<file path="config.mk">
export PLATFORM = asap7
export DESIGN_NAME = seq_mult_ctrl
export DESIGN_NICKNAME = d
export VERILOG_FILES = /design/src/rtl/seq_mult_ctrl.sv
export SDC_FILE = /design/constraint.sdc
export NUM_CORES = 1
export LEC_CHECK = 0
export BUFFER_PORTS_ARGS = -buffer_cell BUFx2_ASAP7_75t_R
export CAP_MARGIN = 5
export CELL_PAD_IN_SITES_DETAIL_PLACEMENT = 1
export CELL_PAD_IN_SITES_GLOBAL_PLACEMENT = 1
export CORE_AREA = 1 1 8.9 9.1
export CORNER = WC
export DETAILED_ROUTE_END_ITERATION = 16
export DIE_AREA = 0 0 9.9 10.1
export GPL_TIMING_DRIVEN = 0
export PLACE_DENSITY = 0.65
export SETUP_SLACK_MARGIN = 15.0
export SYNTH_ARGS = -nofsm -noshare
export SYNTH_HDL_FRONTEND = slang
export SYNTH_SLANG_ARGS = --single-unit
</file>
<file path="constraint.sdc">
# times in ps, capacitances in fF
create_clock -name clk -period 630 [get_ports clk]
set_clock_uncertainty 15 [all_clocks]
set_input_delay 0 -clock clk [delete_from_list [all_inputs] [get_ports clk]]
set_output_delay 0 -clock clk [all_outputs]
set_load 0.5 [all_outputs]
</file>
<file path="src/rtl/seq_mult_ctrl.sv">
// Iterative shift-and-add unsigned multiplier with valid/ready operand
// and product handshakes. One partial-product row is added per clock.
module seq_mult_ctrl #(
  parameter int unsigned N = 4
) (
  input  logic           clk,
  input  logic           rst_n,
  input  logic           in_valid,
  output logic           in_ready,
  input  logic [N-1:0]   a,
  input  logic [N-1:0]   b,
  output logic           out_valid,
  input  logic           out_ready,
  output logic [2*N-1:0] p,
  output logic           busy
);

  localparam int unsigned CW = ($clog2(N) < 1) ? 1 : $clog2(N);
  localparam int unsigned PW = 2 * N;
  localparam logic [CW-1:0] CNT_LAST = CW'(N - 1);

  typedef enum logic [1:0] {
    IDLE = 2'b00,
    RUN  = 2'b01,
    DONE = 2'b10
  } state_t;

  state_t        state_q, state_d;
  logic [N-1:0]  a_q, a_d;
  logic [N-1:0]  b_q, b_d;
  logic [PW-1:0] acc_q, acc_d;
  logic [CW-1:0] cnt_q, cnt_d;
  logic [PW-1:0] pp;

  // Partial-product row selected by the current multiplier bit.
  always_comb begin
    pp = '0;
    if (b_q[cnt_q]) begin
      pp = {{N{1'b0}}, a_q} << cnt_q;
    end
  end

  // Next-state and datapath update; the counter ends on an explicit compare
  // against N-1 so a power-of-two N never relies on counter wrap.
  always_comb begin
    state_d = state_q;
    a_d     = a_q;
    b_d     = b_q;
    acc_d   = acc_q;
    cnt_d   = cnt_q;
    case (state_q)
      IDLE: begin
        if (in_valid) begin
          a_d     = a;
          b_d     = b;
          acc_d   = '0;
          cnt_d   = '0;
          state_d = RUN;
        end
      end
      RUN: begin
        acc_d = acc_q + pp;
        if (cnt_q == CNT_LAST) begin
          cnt_d   = '0;
          state_d = DONE;
        end else begin
          cnt_d = cnt_q + 1'b1;
        end
      end
      DONE: begin
        if (out_ready) begin
          state_d = IDLE;
        end
      end
      default: begin
        state_d = IDLE;
      end
    endcase
  end

  // State and datapath registers with synchronous active-low reset.
  always_ff @(posedge clk) begin
    if (!rst_n) begin
      state_q <= IDLE;
      a_q     <= '0;
      b_q     <= '0;
      acc_q   <= '0;
      cnt_q   <= '0;
    end else begin
      state_q <= state_d;
      a_q     <= a_d;
      b_q     <= b_d;
      acc_q   <= acc_d;
      cnt_q   <= cnt_d;
    end
  end

  // Handshake outputs decode from the state register only.
  always_comb begin
    in_ready  = (state_q == IDLE);
    out_valid = (state_q == DONE);
    busy      = (state_q == RUN) || (state_q == DONE);
    p         = acc_q;
  end

endmodule
</file>
<file path="asap7_excerpts/config.mk">
# From asap7/config.mk (excerpt)
# A value set with ?= is a default, which the design's own settings replace.
export DONT_USE_CELLS          = *x1p*_ASAP7* *xp*_ASAP7*
export DONT_USE_CELLS          += SDF* ICG*
export IO_PLACER_H             ?= M4
export IO_PLACER_V             ?= M5
export MIN_ROUTING_LAYER       ?= M2
export MIN_CLK_ROUTING_LAYER   ?= M4
export MAX_ROUTING_LAYER       ?= M7
</file>
<file path="asap7_excerpts/tech.lef">
# From asap7/lef/asap7_tech_1x_201209.lef (excerpt)
LAYER M1
  TYPE ROUTING ;
  DIRECTION VERTICAL ;
  PITCH 0.036 ;
  WIDTH 0.018 ;
END M1
LAYER M2
  TYPE ROUTING ;
  DIRECTION HORIZONTAL ;
  WIDTH 0.018 ;
  PITCH 0.045 0.036 ;
END M2
LAYER M3
  TYPE ROUTING ;
  DIRECTION VERTICAL ;
  PITCH 0.036 ;
  WIDTH 0.018 ;
END M3
LAYER M4
  TYPE ROUTING ;
  DIRECTION HORIZONTAL ;
  PITCH 0.048 ;
  WIDTH 0.024 ;
END M4
LAYER M5
  TYPE ROUTING ;
  DIRECTION VERTICAL ;
  PITCH 0.048 ;
  WIDTH 0.024 ;
END M5
LAYER M6
  TYPE ROUTING ;
  DIRECTION HORIZONTAL ;
  PITCH 0.064 ;
  WIDTH 0.032 ;
END M6
LAYER M7
  TYPE ROUTING ;
  DIRECTION VERTICAL ;
  PITCH 0.064 ;
  WIDTH 0.032 ;
  TYPE ROUTING ;
  DIRECTION VERTICAL ;
END M7
# From asap7/lef/asap7sc7p5t_28_R_1x_220121a.lef (excerpt)
SITE asap7sc7p5t
  CLASS CORE ;
  SIZE 0.054 BY 0.270 ;
END asap7sc7p5t
</file>
<file path="asap7_excerpts/setRC.tcl">
# From asap7/setRC.tcl (excerpt)
# Resistance in kohm and capacitance in fF, per um of wire. Final timing uses extracted values instead.
set_layer_rc -layer M2 -resistance 4.62311E-02 -capacitance 1.84542E-01
set_layer_rc -layer M3 -resistance 3.63251E-02 -capacitance 1.53955E-01
set_layer_rc -layer M4 -resistance 2.03083E-02 -capacitance 1.89434E-01
set_layer_rc -layer M5 -resistance 1.93005E-02 -capacitance 1.71593E-01
set_layer_rc -layer M6 -resistance 1.18619E-02 -capacitance 1.76146E-01
set_layer_rc -layer M7 -resistance 1.25311E-02 -capacitance 1.47030E-01
set_wire_rc -signal -resistance 3.23151E-02 -capacitance 1.73323E-01
set_wire_rc -clock -resistance 5.13971E-02 -capacitance 1.44549E-01
</file>
<file path="asap7_excerpts/cells.lib">
/* Excerpt of the cell library that the flow read, with its values unchanged. It holds, for a
   selection of cell families, the type with the most total area after synthesis (run 1). Some cells
   of the worst setup path after layout (run 1) are included. Some of that path's arcs have their
   delay table, in full. Where several tables fit an arc's edges, the slowest sets its delay; tables
   that set no delay on this path are left out. All files have the units and conditions of the
   first. Other cells, attributes and tables are omitted. */
/* asap7/lib/NLDM/asap7sc7p5t_AO_RVT_SS_nldm_211120.lib.gz */
library (asap7sc7p5t_AO_RVT_SS_nldm_211120) {
  delay_model : table_lookup;
  capacitive_load_unit (1,ff);
  leakage_power_unit : "1pW";
  time_unit : "1ps";
  voltage_unit : "1V";
  nom_temperature : 100;
  nom_voltage : 0.63;
  operating_conditions (PVT_0P63V_100C) {
    process : 1;
    temperature : 100;
    voltage : 0.63;
  }
  cell (AO211x2_ASAP7_75t_R) {
    area : 0.23328;
    leakage_power () {
      value : 2513.79;
    }
    pin (Y) {
      direction : output;
      function : "(A1 * A2) + (B) + (C)";
    }
    pin (A1) {
      direction : input;
      capacitance : 0.843544;
    }
    pin (A2) {
      direction : input;
      capacitance : 0.793978;
    }
    pin (B) {
      direction : input;
      capacitance : 0.768002;
    }
    pin (C) {
      direction : input;
      capacitance : 0.807729;
    }
  }
}
/* asap7/lib/NLDM/asap7sc7p5t_INVBUF_RVT_SS_nldm_220122.lib.gz */
library (asap7sc7p5t_INVBUF_RVT_SS_nldm_211120) {
  lu_table_template (delay_template_7x7_x1) {
    variable_1 : input_net_transition;
    variable_2 : total_output_net_capacitance;
  }
  cell (INVx2_ASAP7_75t_R) {
    area : 0.05832;
    pin (Y) {
      direction : output;
      function : "!A";
      timing () {
        related_pin : "A";
        timing_sense : negative_unate;
        timing_type : combinational;
        cell_rise (delay_template_7x7_x1) {
          index_1 ("5, 10, 20, 40, 80, 160, 320");
          index_2 ("1.44, 2.88, 5.76, 11.52, 23.04, 46.08, 92.16");
          values ( \
            "9.24584, 13.9292, 23.2217, 41.7422, 78.5059, 152.194, 299.513", \
            "10.9434, 15.7006, 24.985, 43.476, 80.2601, 153.899, 301.223", \
            "14.43, 19.3887, 28.6687, 47.0249, 83.9176, 157.628, 304.745", \
            "19.1038, 26.0429, 36.1645, 54.5015, 91.3986, 164.954, 312.827", \
            "25.2373, 34.8508, 49.1032, 69.9361, 106.631, 179.957, 326.987", \
            "33.0349, 46.119, 65.9546, 95.3076, 137.415, 210.504, 357.275", \
            "42.7588, 60.8245, 88.3944, 128.872, 187.182, 271.311, 419" \
          );
        }
      }
    }
    pin (A) {
      direction : input;
      capacitance : 1.10936;
    }
  }
}
/* asap7/lib/NLDM/asap7sc7p5t_SEQ_RVT_SS_nldm_220123.lib */
library (asap7sc7p5t_SEQ_RVT_SS_nldm_220123) {
  cell (DFFHQNx1_ASAP7_75t_R) {
    area : 0.2916;
    leakage_power () {
      value : 3148.24;
    }
    pin (QN) {
      direction : output;
      function : "IQN";
    }
    pin (CLK) {
      direction : input;
      capacitance : 0.446638;
    }
    pin (D) {
      direction : input;
      capacitance : 0.524726;
    }
    ff (IQN,IQNN) {
      clocked_on : "CLK";
      next_state : "!D";
    }
  }
}
/* asap7/lib/NLDM/asap7sc7p5t_SIMPLE_RVT_SS_nldm_211120.lib.gz */
library (asap7sc7p5t_SIMPLE_RVT_SS_nldm_211120) {
  lu_table_template (delay_template_7x7_x1) {
    variable_1 : input_net_transition;
    variable_2 : total_output_net_capacitance;
  }
  cell (AND2x2_ASAP7_75t_R) {
    area : 0.08748;
    leakage_power () {
      value : 2258.46;
    }
    pin (Y) {
      direction : output;
      function : "(A * B)";
    }
    pin (A) {
      direction : input;
      capacitance : 0.447496;
    }
    pin (B) {
      direction : input;
      capacitance : 0.490388;
    }
  }
  cell (MAJx2_ASAP7_75t_R) {
    area : 0.13122;
    pin (Y) {
      direction : output;
      function : "(A * B) + (A * C) + (B * C)";
      timing () {
        related_pin : "B";
        timing_sense : positive_unate;
        timing_type : combinational;
        when : "(A * !C)";
        cell_fall (delay_template_7x7_x1) {
          index_1 ("5, 10, 20, 40, 80, 160, 320");
          index_2 ("1.44, 2.88, 5.76, 11.52, 23.04, 46.08, 92.16");
          values ( \
            "43.921, 49.368, 58.2613, 73.5999, 102.261, 158.441, 270.277", \
            "45.0051, 50.4437, 59.3336, 74.6846, 103.337, 159.528, 271.345", \
            "47.5183, 52.9743, 61.8522, 77.1974, 105.86, 162.059, 273.874", \
            "53.4708, 59.0112, 67.9076, 83.2399, 111.846, 168.111, 279.855", \
            "64.5474, 70.1343, 79.0378, 94.4607, 123.116, 179.303, 291.113", \
            "80.3838, 86.2804, 95.6662, 111.516, 140.665, 196.796, 308.564", \
            "101.605, 108.116, 117.802, 134.197, 163.484, 220.198, 332.171" \
          );
        }
      }
    }
    pin (A) {
      direction : input;
      capacitance : 0.55588;
    }
    pin (B) {
      direction : input;
      capacitance : 1.04623;
    }
    pin (C) {
      direction : input;
      capacitance : 0.882621;
    }
  }
  cell (NAND2x1_ASAP7_75t_R) {
    area : 0.08748;
    leakage_power () {
      value : 1019.9;
    }
    pin (Y) {
      direction : output;
      function : "(!A) + (!B)";
    }
    pin (A) {
      direction : input;
      capacitance : 0.924899;
    }
    pin (B) {
      direction : input;
      capacitance : 0.924444;
    }
  }
}
</file>
# Word level (Yosys, flattened, before mapping)
# Cells that the tools add are included.
[totals]
elab_cells = 33
out_inout_bits = 11
register_bits = 20
[op_classes]
order_cmp = 1
reduce_logical = 6
mux = 12
eq_ne = 6
n_shift = 1
addsub = 2
[ops]
columns = ["cell", "count"]
rows = [
  ["8-bit two-way mux", 2],
  ["8-bit case mux with 2 select lines", 1],
  ["2-bit two-way mux", 5],
  ["8-bit adder", 1],
  ["4-bit by 2-bit left shift with 8-bit output", 1],
  ["2-bit case mux with 3 select lines", 1],
  ["2-bit == test (second input constant)", 2],
  ["2-bit != test (second input constant)", 2],
  ["2-bit case mux with 2 select lines", 1],
  ["2-bit AND reduction", 2],
  ["2-bit by 3-bit less-than comparator with 1-bit output (second input constant)", 1],
  ["3-bit AND reduction", 1],
  ["2-bit by 1-bit adder with 2-bit output (second input constant)", 1],
  ["1-bit binary-select mux with 2-bit select", 1],
  ["2-bit by 1-bit == test with 1-bit output (second input constant)", 1],
  ["2-bit zero test", 1],
  ["2-bit by 1-bit != test with 1-bit output (second input constant)", 1],
  ["2-bit nonzero test", 1],
  ["1-bit logical OR", 1],
  ["1-bit two-way mux", 1],
]

# Longest topological paths before layout
# Gate-level depths: netlist (run 1).
[logic_depth]
word_depth = 5
mapped_depth = 11
ltp_nobuf = 10

# Worst setup path before layout (run 1)
# OpenSTA, ideal clock, no wires.
[synth_path]
path_type = "flip-flop to flip-flop"
startpoint = "register cnt_q[0]"
endpoint = "register acc_q[6], in the netlist p[6]"
path_buffers = 1
synth_period_minus_slack_ps = 575.5
slack_ps = 54.5
t_arrival_ps = 532.4
t_required_ps = 586.8
stages_incl_launch_ff = 12
path_cell_list = "DFFHQNx1 -> BUFx6f -> OR3x1 -> OA21x2 -> NOR2x1 -> FAx1 -> MAJx2 -> MAJx2 -> OR4x1 -> AND4x1 -> OAI22x1 -> AO21x2"
[synth_via]
elab_chain_cells = 5
word_cells_on_any_way = 6
[synth_lines]
columns = ["element", "line_no", "text"]
rows = [
  ["start: declaration", "32", "logic [CW-1:0] cnt_q, cnt_d;"],
  ["start signal: assignment", "94", "cnt_q <= cnt_d;"],
  ["1-bit binary-select mux with 2-bit select", "38", "if (b_q[cnt_q]) begin"],
  ["1-bit two-way mux (not written as such)", "38", ""],
  ["8-bit two-way mux *", "38", ""],
  ["8-bit adder *", "62", "acc_d = acc_q + pp;"],
  ["8-bit case mux with 2 select lines *", "51", "case (state_q)"],
  ["end signal: assignment", "87", "acc_q <= '0;"],
  ["end signal: assignment", "93", "acc_q <= acc_d;"],
  ["end: declaration", "31", "logic [PW-1:0] acc_q, acc_d;"],
]
# Mark *: on every way between the ends. The rest lies on a longest branch, timed or not. The select of a mux whose other input is x is not followed.
# A chain may end at the register's enable or synchronous reset.

# Final worst setup path (run 1)
# Same ends and word-level chain as after synthesis.

# Use of the excerpt's cells after synthesis (run 1)
[synth_cell_usage]
columns = ["cell", "count", "area_um2"]
rows = [
  ["DFFHQNx1", 20, 5.832],
  ["AO211x2", 6, 1.400],
  ["AND2x2", 14, 1.225],
  ["NAND2x1", 14, 1.225],
  ["MAJx2", 3, 0.394],
  ["types not in the excerpt (31)", 125, 12.145],
  ["all cells", 182, 22.220],
]

# Slew, load and delay along the final worst setup path (run 1)
# Loads are pin plus wire capacitance. Wire resistance can move a delay away from a plain table lookup.
[layout_launch]
path_type = "flip-flop to flip-flop"
launch_clock_arrival_ps = 73.2
[layout_arcs]
columns = ["cell", "arc", "edge_in_out", "input_wire_delay_ps", "input_transition_ps", "fanout", "load_cap_fF", "cell_delay_ps", "t_out_ps"]
rows = [
  ["DFFHQNx1", "CLK->QN", "rise->rise", 0.0, 63.3, 4, 4.13, 116.3, 189.5],
  ["INVx3", "A->Y", "rise->fall", 0.4, 77.8, 6, 4.08, 29.7, 219.6],
  ["OR5x1", "D->Y", "fall->fall", 0.4, 33.6, 3, 2.87, 93.0, 313.0],
  ["INVx2", "A->Y", "fall->rise", 0.2, 49.8, 1, 1.86, 22.8, 336.0],
  ["FAx1", "B->CON", "rise->fall", 0.1, 27.2, 2, 2.19, 42.8, 378.9],
  ["MAJx2", "B->Y", "fall->fall", 0.2, 61.8, 1, 1.09, 58.1, 437.2],
  ["MAJx2", "C->Y", "fall->fall", 0.1, 17.9, 4, 3.55, 52.3, 489.6],
  ["OR4x1", "D->Y", "fall->fall", 0.4, 31.7, 1, 0.66, 61.0, 551.0],
  ["AND4x1", "B->Y", "fall->fall", 0.1, 22.5, 2, 1.72, 33.2, 584.3],
  ["OAI22x1", "B1->Y", "fall->rise", 0.2, 23.2, 1, 0.60, 21.3, 605.9],
  ["AO21x2", "A2->Y", "rise->rise", 0.0, 39.3, 1, 0.64, 37.0, 643.0],
]
[layout_path_end]
t_arrival_ps = 643.0
t_required_ps = 676.5
slack_ps = 33.5

==> impl_metrics.py, run 1 <==
metrics = {
    "run_status": {
        "status": "complete, no violations",
    },
    "clock_network": {
        "numCtsBuffers": 3,
        "path_clk_slew_ps": 63,
        "clock_path_buffers": 2,
        "worstSkewPairLatency_ps": 74,
        "cts_tree": "built",
        "cts_root_buf": "BUFx2",
        "clock-sinks": 20,
        "cts_htree_levels": 1,
    },
    "pwr": {
        "combinationalPowerShare_pct": 29.2,
        "power.share.clock_pct": 21.5,
        "p_seq_share_pct": 49.3,
        "power.internal_mw": 0.04684,
        "switchingPower_mw": 0.02130,
        "p_leak_nw": 348.4,
        "p_per_area_nw_per_um2": 2511,
        "swShare_pct": 31.10,
        "peakVddDrop_v": 0.0006827,
    },
    "layout": {
        "final_cell_area_sq_um": 27.28,
        "post_route_cells_drive_above_1_share_pct": 52.63,
        "num_antenna_cells": 0,
        "mostFrequentLayoutCells": "BUFx2 (60), DFFHQNx1 (20), INVx1 (14), AND2x2 (14), NAND2x1 (14)",
        "stdcell_count": 286,
        "layout_commonest_cell": "BUFx2",
        "nNetsFinal": 242,
        "areaGrowthSynthToFinish_pct": 22.77,
    },
    "floorplan": {
        "dieArea_sq_um": 99.99,
        "num_io_pins": 23,
        "core_area_sq_um": 61.31,
        "start_util_pct": 36.24,
        "die_w_um": 9.900,
        "chipHeight_um": 10.10,
        "core.rowCount": 29,
    },
    "routing": {
        "vias_per_cell": 5.997,
        "drtIter0Drc": 48,
        "vias": 1715,
        "ant_nets": 0,
        "drt-total-wl_um": 476,
        "drc_errors": 0,
        "wl_per_cell_um": 1.664,
        "first_pass_iters": 2,
    },
    "yosys": {
        "synth_top_area_share_pct": 26.25,
        "ys_types": 36,
        "synth_area_per_cell_sq_um": 0.1221,
        "ys.flop_type": "DFFHQNx1",
        "synthArstFlopShare_pct": 0,
        "syn-num-nets": 195,
        "synth-warning-count": 1,
        "ys_ff_latch": 20,
        "netlist_area_sq_um": 22.22,
        "yosysSeqAreaShare_pct": 26.25,
        "synth.area.top_cells": "DFFHQNx1 (26%), AO211x2 (6.3%), AND2x2 (5.5%)",
        "syn_inst": 182,
        "synth_area_leader_cell": "DFFHQNx1",
    },
    "worst_setup_path": {
        "crit_path_end_kind": "flip-flop",
        "critPathArrivalTime_ps": 643,
        "r2r_cells": 10,
        "cp-start-kind": "flip-flop",
        "cp_max_fo": 6,
        "required_ps": 677,
        "critical_path_class": "reg -> reg",
    },
    "placed_design": {
        "io_buffers": 22,
        "placed_area_sq_um": 25.52,
        "dp.cells": 262,
        "gp_congestion": 0.5307,
        "dp_hpwl_um": 361.4,
    },
    "sta": {
        "max_freq_mhz": 1676,
        "slew_headroom_pct": 65.05,
        "min_period_over_period_pct": 94.68,
        "setup_violations": 0,
        "final.min_clock_period_ps": 596.5,
        "finalSetupTns_ps": 0,
        "report.final.slew_viol_count": 0,
        "tightest_slew_ps": 111.9,
        "rsz0062_at_grt": "no",
        "hold_viol": 0,
    },
    "hold_path": {
        "hold_path.class": "in -> reg",
        "hold_depth": 4,
    },
    "global_routing": {
        "grt_remaining_overflow": 0,
        "grt_usage_pct": 6.081,
        "grt_max_degree": 13,
        "grt_pass1_vias": 1731,
        "grt_first_pass_wirelength_um": 776,
    },
    "flow_run": {
        "maxCapViolations": 0,
    },
}
[cells by family (layout without fill, tap and decap cells)]
kind of cell / count (synthesis) / count (layout) / share of synthesized area, %
fa+ha+maj: 4 / 4 / 2.690
xor+xnor: 4 / 4 / 2.953
flops: 20 / 20 / 26.25
compound gates: 50 / 50 / 29.59
buf+inv: 36 / 82 / 10.63
simple gates: 68 / 68 / 27.89
[critical path, stage by stage (launching register included)]
cell	delay, ps
DFFHQNx1	116
INVx3	30
OR5x1	93
INVx2	23
FAx1	43
MAJx2	58
MAJx2	52
OR4x1	61
AND4x1	33
OAI22x1	21
AO21x2	37
[sequential cells by signal, indices dropped and copies added, names as in the netlist]
name and count:
p 8, a_q 4, b_q 4, cnt_q 2, state_q 2
[cells in the mapped netlist (5+ instances only)]
library cell  instances
DFFHQNx1             20
BUFx2                15
INVx1                15
AND2x2               14
NAND2x1              14
OA211x2              10
OR3x1                10
AND3x1                9
OA21x2                9
OR4x1                 8
AO211x2               6
AO21x1                6
NOR2x1                6
OAI21x1               5
[power by group through the flow]
stage | registers [mW] | clock network [mW] | logic, mW
floorplan | 0.0346 | 0 | 0.0150
global placement | 0.0350 | 0 | 0.0180
detailed placement | 0.0350 | 0 | 0.0183
CTS | 0.0338 | 0.0153 | 0.0194
global route | 0.0340 | 0.0161 | 0.0210
finish | 0.0337 | 0.0148 | 0.0200
[what timing repair did]
| action | in CTS | in global routing |
|---|---|---|
| endpoints found under the setup margin | 0 | 1 |
| resized for setup | 0 | 1 |
| setup buffers | 0 | 2 |
| hold buffers | 13 | 5 |
| endpoints found under the hold margin | 14 | 5 |
[routing by layer]
metal,GRT usage [%],wire (um),share of wire (%)
M4,1.784,17,3.6
M7,0,0,0
M3,13.75,255,54
M6,0,0,0
M5,2.200,13,2.7
M2,11.62,190,40
[per-stage QoR]
step	utilization [%]	worst slack, ps	hold slack (ps)	power, mW
2_1_floorplan	-	54.47	27.05	0.04966
3_3_place_gp	41.62	31.77	51.87	0.05291
3_5_place_dp	41.62	32.10	52.12	0.05327
4_1_cts	43.64	27.61	0.08993	0.06843
5_1_grt	44.49	15.55	0.5156	0.07101
6_report	44.49	33.49	5.132	0.06849
[final cells by class]
| class | count | area, sq um |
|---|---|---|
| plain buffers | 19 | 1.560 |
| fillers | 424 | 34.03 |
| clock buffers | 3 | 0.2187 |
| repair buffers | 42 | 3.062 |
| well taps | 58 | 1.691 |
| inverters | 17 | 0.8165 |
| multi-input cells | 126 | 14.03 |
| flip-flops and latches | 20 | 5.832 |
| clock inverters | 1 | 0.07290 |
[final timing paths]
path | startpoint | endpoint | slack, ps
setup reg to reg | cnt_q[0] | p[6] | 33
hold reg to reg | p[0] | p[0] | 94
setup / recovery | cnt_q[0] | p[6] | 33
hold / removal | b[0] | b_q[0] | 5
No activity file was read; power rests on OpenSTA's default activity.
==> run 2: changes to the inputs <==
--- a/config.mk
+++ b/config.mk
@@ -9,10 +9,10 @@
 export CAP_MARGIN = 5
 export CELL_PAD_IN_SITES_DETAIL_PLACEMENT = 1
 export CELL_PAD_IN_SITES_GLOBAL_PLACEMENT = 1
-export CORE_AREA = 1 1 8.9 9.1
+export CORE_AREA = 2.5 2.5 10.4 10.6
 export CORNER = WC
 export DETAILED_ROUTE_END_ITERATION = 16
-export DIE_AREA = 0 0 9.9 10.1
+export DIE_AREA = 0 0 12.9 13.1
 export GPL_TIMING_DRIVEN = 0
 export PLACE_DENSITY = 0.65
 export SETUP_SLACK_MARGIN = 15.0
==> impl_metrics.py, run 2 (same netlist as run 1, synthesis figures left out) <==
metrics = {
    "clock_network": {
        "numCtsBuffers": 3,
        "cts_tree": "built",
        "clock-sinks": 20,
        "path_clk_slew_ps": 59,
        "cts_root_buf": "BUFx2",
        "cts_htree_levels": 1,
        "worstSkewPairLatency_ps": 71,
        "clock_path_buffers": 2,
    },
    "run_status": {
        "status": "complete, no violations",
    },
    "worst_setup_path": {
        "crit_path_end_kind": "flip-flop",
        "cp-start-kind": "flip-flop",
        "r2r_cells": 10,
        "r2r-start": "cnt_q[0]",
        "critPathArrivalTime_ps": 637,
        "ff2ff_setup_slack_ps": 36,
        "cp_max_fo": 6,
        "critical_path_class": "reg -> reg",
        "required_ps": 673,
        "r2r-end": "p[6]",
    },
    "pwr": {
        "p_leak_nw": 343.1,
        "p_seq_share_pct": 49.0,
        "swShare_pct": 29.76,
        "combinationalPowerShare_pct": 27.9,
        "switchingPower_mw": 0.02048,
        "power.share.clock_pct": 23.1,
        "power.internal_mw": 0.04799,
        "peakVddDrop_v": 0.0006264,
        "p_per_area_nw_per_um2": 2559,
    },
    "floorplan": {
        "core.rowCount": 29,
        "core_area_sq_um": 61.31,
        "num_io_pins": 23,
        "dieArea_sq_um": 169.0,
        "die_w_um": 12.90,
        "chipHeight_um": 13.10,
        "start_util_pct": 36.24,
    },
    "layout": {
        "nNetsFinal": 236,
        "largest_reg_flops": 8,
        "post_route_cells_drive_above_1_share_pct": 51.35,
        "post-route-util_pct": 43.85,
        "mostFrequentLayoutCells": "BUFx2 (54), DFFHQNx1 (20), INVx1 (14), AND2x2 (14), NAND2x1 (14)",
        "num_antenna_cells": 0,
        "nFillCells": 422,
        "areaGrowthSynthToFinish_pct": 21.00,
        "layout_commonest_cell": "BUFx2",
    },
    "routing": {
        "wl_m4_um": 37,
        "wl_m3_um": 242,
        "drc_errors": 0,
        "ant_nets": 0,
        "drtIter0Drc": 38,
        "drt-total-wl_um": 488,
        "m2_length_um": 186,
        "wl_per_cell_um": 1.743,
        "vias": 1687,
        "first_pass_iters": 3,
        "vias_per_cell": 6.025,
    },
    "sta": {
        "setup_violations": 0,
        "hold_viol": 0,
        "rsz0062_at_grt": "no",
        "min_period_over_period_pct": 94.22,
        "final.min_clock_period_ps": 593.6,
        "tightest_slew_ps": 112.6,
        "max_freq_mhz": 1685,
        "report.final.slew_viol_count": 0,
        "slew_headroom_pct": 64.81,
        "finalSetupTns_ps": 0,
    },
    "global_routing": {
        "grt_remaining_overflow": 0,
        "grt_first_pass_wirelength_um": 782,
        "grt_usage_pct": 3.533,
        "grt_pass1_vias": 1677,
        "grt_max_degree": 12,
    },
    "hold_path": {
        "hp-start": "a[1]",
        "hold_end": "a_q[1]",
        "hold_depth": 4,
        "hold_path.class": "in -> reg",
    },
    "placed_design": {
        "gp_congestion": 0.5402,
        "dp_hpwl_um": 397.1,
        "io_buffers": 22,
    },
    "flow_run": {
        "maxCapViolations": 0,
    },
}
-- run 2: changes by cell type in the layout (fill, tap and decap cells not counted), sizes merged --
cell  change
BUF       -5
INV       -1
-- run 2: layer usage --
| layer | GRT usage, % | part of all wire [%] | vias up |
|---|---|---|---|
| M1 | - | - | 713 |
| M2 | 6.664 | 38 | 905 |
| M3 | 7.612 | 50 | 52 |
| M4 | 1.699 | 7.6 | 17 |
| M5 | 1.124 | 4.3 | 0 |
| M6 | 0 | 0 | 0 |
| M7 | 0 | 0 | - |
-- run 2: worst max-delay path by stage --
stage	startpoint	to	slack (ps)	cells past startpoint
final	cnt_q[0]	p[6]	36	10
after global routing	cnt_q[0]	p[6]	18	10
after CTS	cnt_q[0]	p[6]	25	11
after detailed placement	cnt_q[0]	p[6]	28	11
after global placement	cnt_q[0]	p[6]	34	11
after floorplan	cnt_q[0]	p[6]	54	11
-- run 2: timing repair --
item	CTS	global route
gates resized for setup	0	1
hold buffers	13	0
setup endpoints to repair	0	1
hold endpoints to repair	12	0
setup buffers	0	1
-- run 2: area by class of cell --
class	count	area [sq um]	share of cell area, %
Inverter	17	0.8165	3.037
Multi-Input combinational cell	126	14.03	52.17
Tap cell	58	1.691	6.291
Buffer	19	1.560	5.803
Timing Repair Buffer	36	2.624	9.761
Sequential cell	20	5.832	21.69
Clock buffer	4	0.3353	1.247
-- run 2: power by group through the flow --
stage | registers (mW) | logic (mW) | clock network [mW]
floorplan | 0.0346 | 0.0150 | 0
global placement | 0.0350 | 0.0180 | 0
detailed placement | 0.0350 | 0.0183 | 0
CTS | 0.0338 | 0.0194 | 0.0165
global route | 0.0340 | 0.0203 | 0.0173
finish | 0.0337 | 0.0192 | 0.0159
-- run 2: per-stage QoR --
step	cell area (sq um)	total power, mW	hold WS, ps	cells	setup WS, ps
finish	26.89	0.06881	6.385	280	36.42
global route	26.89	0.07154	2.089	280	17.89
CTS	26.80	0.06966	3.860	279	25.30
detailed placement	25.52	0.05329	52.34	262	28.30
global placement	25.52	0.05299	52.01	262	33.70
floorplan	22.22	0.04966	27.05	182	54.47
-- run 2: worst max-delay path, cell delays in order (launching register included) --
cell	delay (ps)
DFFHQNx1	114
INVx3	31
OR5x1	94
INVx2	24
FAx1	39
MAJx2	56
MAJx2	52
OR4x1	61
AND4x1	34
OAI22x1	22
AO21x2	37
==> run 3: changes to the inputs <==
--- a/config.mk
+++ b/config.mk
@@ -5,7 +5,7 @@
 export SDC_FILE = /design/constraint.sdc
 export NUM_CORES = 1
 export LEC_CHECK = 0
-export BUFFER_PORTS_ARGS = -buffer_cell BUFx2_ASAP7_75t_R
+export BUFFER_PORTS_ARGS = -buffer_cell BUFx3_ASAP7_75t_R
 export CAP_MARGIN = 5
 export CELL_PAD_IN_SITES_DETAIL_PLACEMENT = 1
 export CELL_PAD_IN_SITES_GLOBAL_PLACEMENT = 1
==> impl_metrics.py, run 3 (same netlist as run 1, synthesis figures left out) <==
metrics = {
    "routing": {
        "vias": 1763,
        "drc_errors": 0,
        "ant_nets": 0,
        "vias_per_cell": 6.230,
        "drt-total-wl_um": 500,
        "wl_m3_um": 249,
        "first_pass_iters": 3,
        "drtIter0Drc": 31,
        "wl_per_cell_um": 1.767,
        "m2_length_um": 193,
        "wl_m4_um": 37,
    },
    "worst_setup_path": {
        "slowest_stage": "DFFHQNx1",
        "worst_path_largest_cell_delay_ps": 115,
        "worstSetupEndpoint": "p[6]",
        "critical_path_class": "reg -> reg",
        "crit_path_end_kind": "flip-flop",
        "cp_common_cell": "MAJx2",
        "cp-start-kind": "flip-flop",
        "crit_buf_inv": 2,
        "path_cells": "INVx3, OR5x1, INVx1, FAx1, MAJx2, MAJx2, OR4x1, AND4x1, OAI22x1, AO21x2",
        "r2r_cells": 10,
        "required_ps": 674,
        "r2r-end": "p[6]",
        "r2r-start": "cnt_q[0]",
        "critPathArrivalTime_ps": 636,
        "ff2ff_setup_slack_ps": 38,
        "crit_path_start": "cnt_q[0]",
        "worst-path-stages": 10,
        "cp_max_fo": 4,
        "cp_top_family": "simple AND/OR/NAND/NOR gates",
    },
    "clock_network": {
        "worstSkewPairLatency_ps": 71,
        "cts_resized": 0,
        "numCtsBuffers": 3,
        "clock_path_buffers": 2,
        "cts_root_buf": "BUFx2",
        "cts_tree": "built",
        "path_clk_slew_ps": 61,
        "cts_htree_levels": 1,
        "clock-sinks": 20,
    },
    "placed_design": {
        "io_buffers": 22,
        "place_worst_setup_slack_ps": 29.94,
        "dp_hpwl_um": 399.9,
        "gp_congestion": 0.5457,
        "placed_area_sq_um": 25.84,
    },
    "layout": {
        "largest_reg_flops": 8,
        "post_route_cells_drive_above_1_share_pct": 51.56,
        "num_antenna_cells": 0,
        "nNetsFinal": 239,
        "mostFrequentLayoutCells": "BUFx2 (35), BUFx3 (24), DFFHQNx1 (20)",
        "post-route-util_pct": 44.71,
        "layout_commonest_cell": "BUFx2",
        "final_cell_area_sq_um": 27.41,
        "areaGrowthSynthToFinish_pct": 23.36,
    },
    "global_routing": {
        "grt_first_pass_wirelength_um": 792,
        "grt_pass1_vias": 1697,
        "grt_usage_pct": 3.586,
        "grt_max_degree": 12,
        "grt_remaining_overflow": 0,
    },
    "floorplan": {
        "core.rowCount": 29,
        "core_area_sq_um": 61.31,
        "dieArea_sq_um": 169.0,
        "chipHeight_um": 13.10,
        "start_util_pct": 36.24,
        "die_w_um": 12.90,
        "num_io_pins": 23,
    },
    "sta": {
        "max_freq_mhz": 1690,
        "setup_violations": 0,
        "tightest_slew_ps": 116.2,
        "holdWs_ps": 3.554,
        "slew_headroom_pct": 63.69,
        "finalSetupTns_ps": 0,
        "setup_slack_ps": 38.42,
        "min_period_over_period_pct": 93.90,
        "hold_viol": 0,
        "report.final.slew_viol_count": 0,
        "rsz0062_at_grt": "no",
        "final.min_clock_period_ps": 591.6,
    },
    "hold_path": {
        "hold_path.class": "in -> reg",
    },
    "pwr": {
        "p_leak_nw": 362.1,
        "peakVddDrop_v": 0.0007712,
        "p_per_area_nw_per_um2": 2558,
    },
    "run_status": {
        "status": "complete, no violations",
    },
    "flow_run": {
        "maxCapViolations": 0,
    },
}
-- run 3: changes by cell type in the layout (fill, tap and decap cells not counted) --
cell	delta
INVx2	-1
INVx1	+1
BUFx3	+22
BUFx2	-19
-- run 3: repair_timing --
item                                    CTS  global route
hold buffers                             13             1
endpoints found under the setup margin    0             1
hold endpoints to repair                 15             1
setup buffers                             0             3
-- run 3: tightest hold or removal path, stage by stage --
cell     delay [ps]
BUFx2            23
BUFx3            24
OA211x2          46
BUFx2            29
-- run 3: worst min path at each step --
stage	from	to	slack, ps	cells past startpoint
4_1_cts	b[3]	b_q[3]	0.6	4
6_report	b[3]	b_q[3]	4	4
5_1_grt	b[0]	b_q[0]	-0.2	4
3_3_place_gp	out_ready	state_q[1]	50	4
2_1_floorplan	out_ready	state_q[1]	27	3
3_5_place_dp	out_ready	state_q[1]	50	4
-- run 3: power by group --
part / switching [mW] / internal (mW) / leakage [nW]
sequential: 0.00214 / 0.0316 / 53.5
clock: 0.0100 / 0.00609 / 4.71
combinational: 0.00882 / 0.0111 / 304
-- run 3: layout make-up --
cell class              count  area, sq um
clock buffers               4       0.3353
inverters                  17       0.8019
well taps                  58        1.691
flip-flops and latches     20        5.832
repair buffers             39        3.164
multi-input cells         126        14.03
fillers                   424        33.90
plain buffers              19        1.560
-- run 3: metal layers --
| metal | GRT usage, % | up-vias | part of all wire (%) |
|---|---|---|---|
| M7 | 0 | - | 0 |
| M6 | 0 | 0 | 0 |
| M5 | 1.148 | 0 | 4.0 |
| M4 | 1.440 | 19 | 7.4 |
| M3 | 7.631 | 54 | 50 |
| M2 | 7.108 | 970 | 39 |
| M1 | - | 720 | - |
-- run 3: stage by stage --
step | power (mW) | std cells
floorplan | 0.04966 | 182
detailed placement | 0.05393 | 262
global route | 0.07279 | 283
finish | 0.07012 | 283
global placement | 0.05357 | 262
CTS | 0.07068 | 279
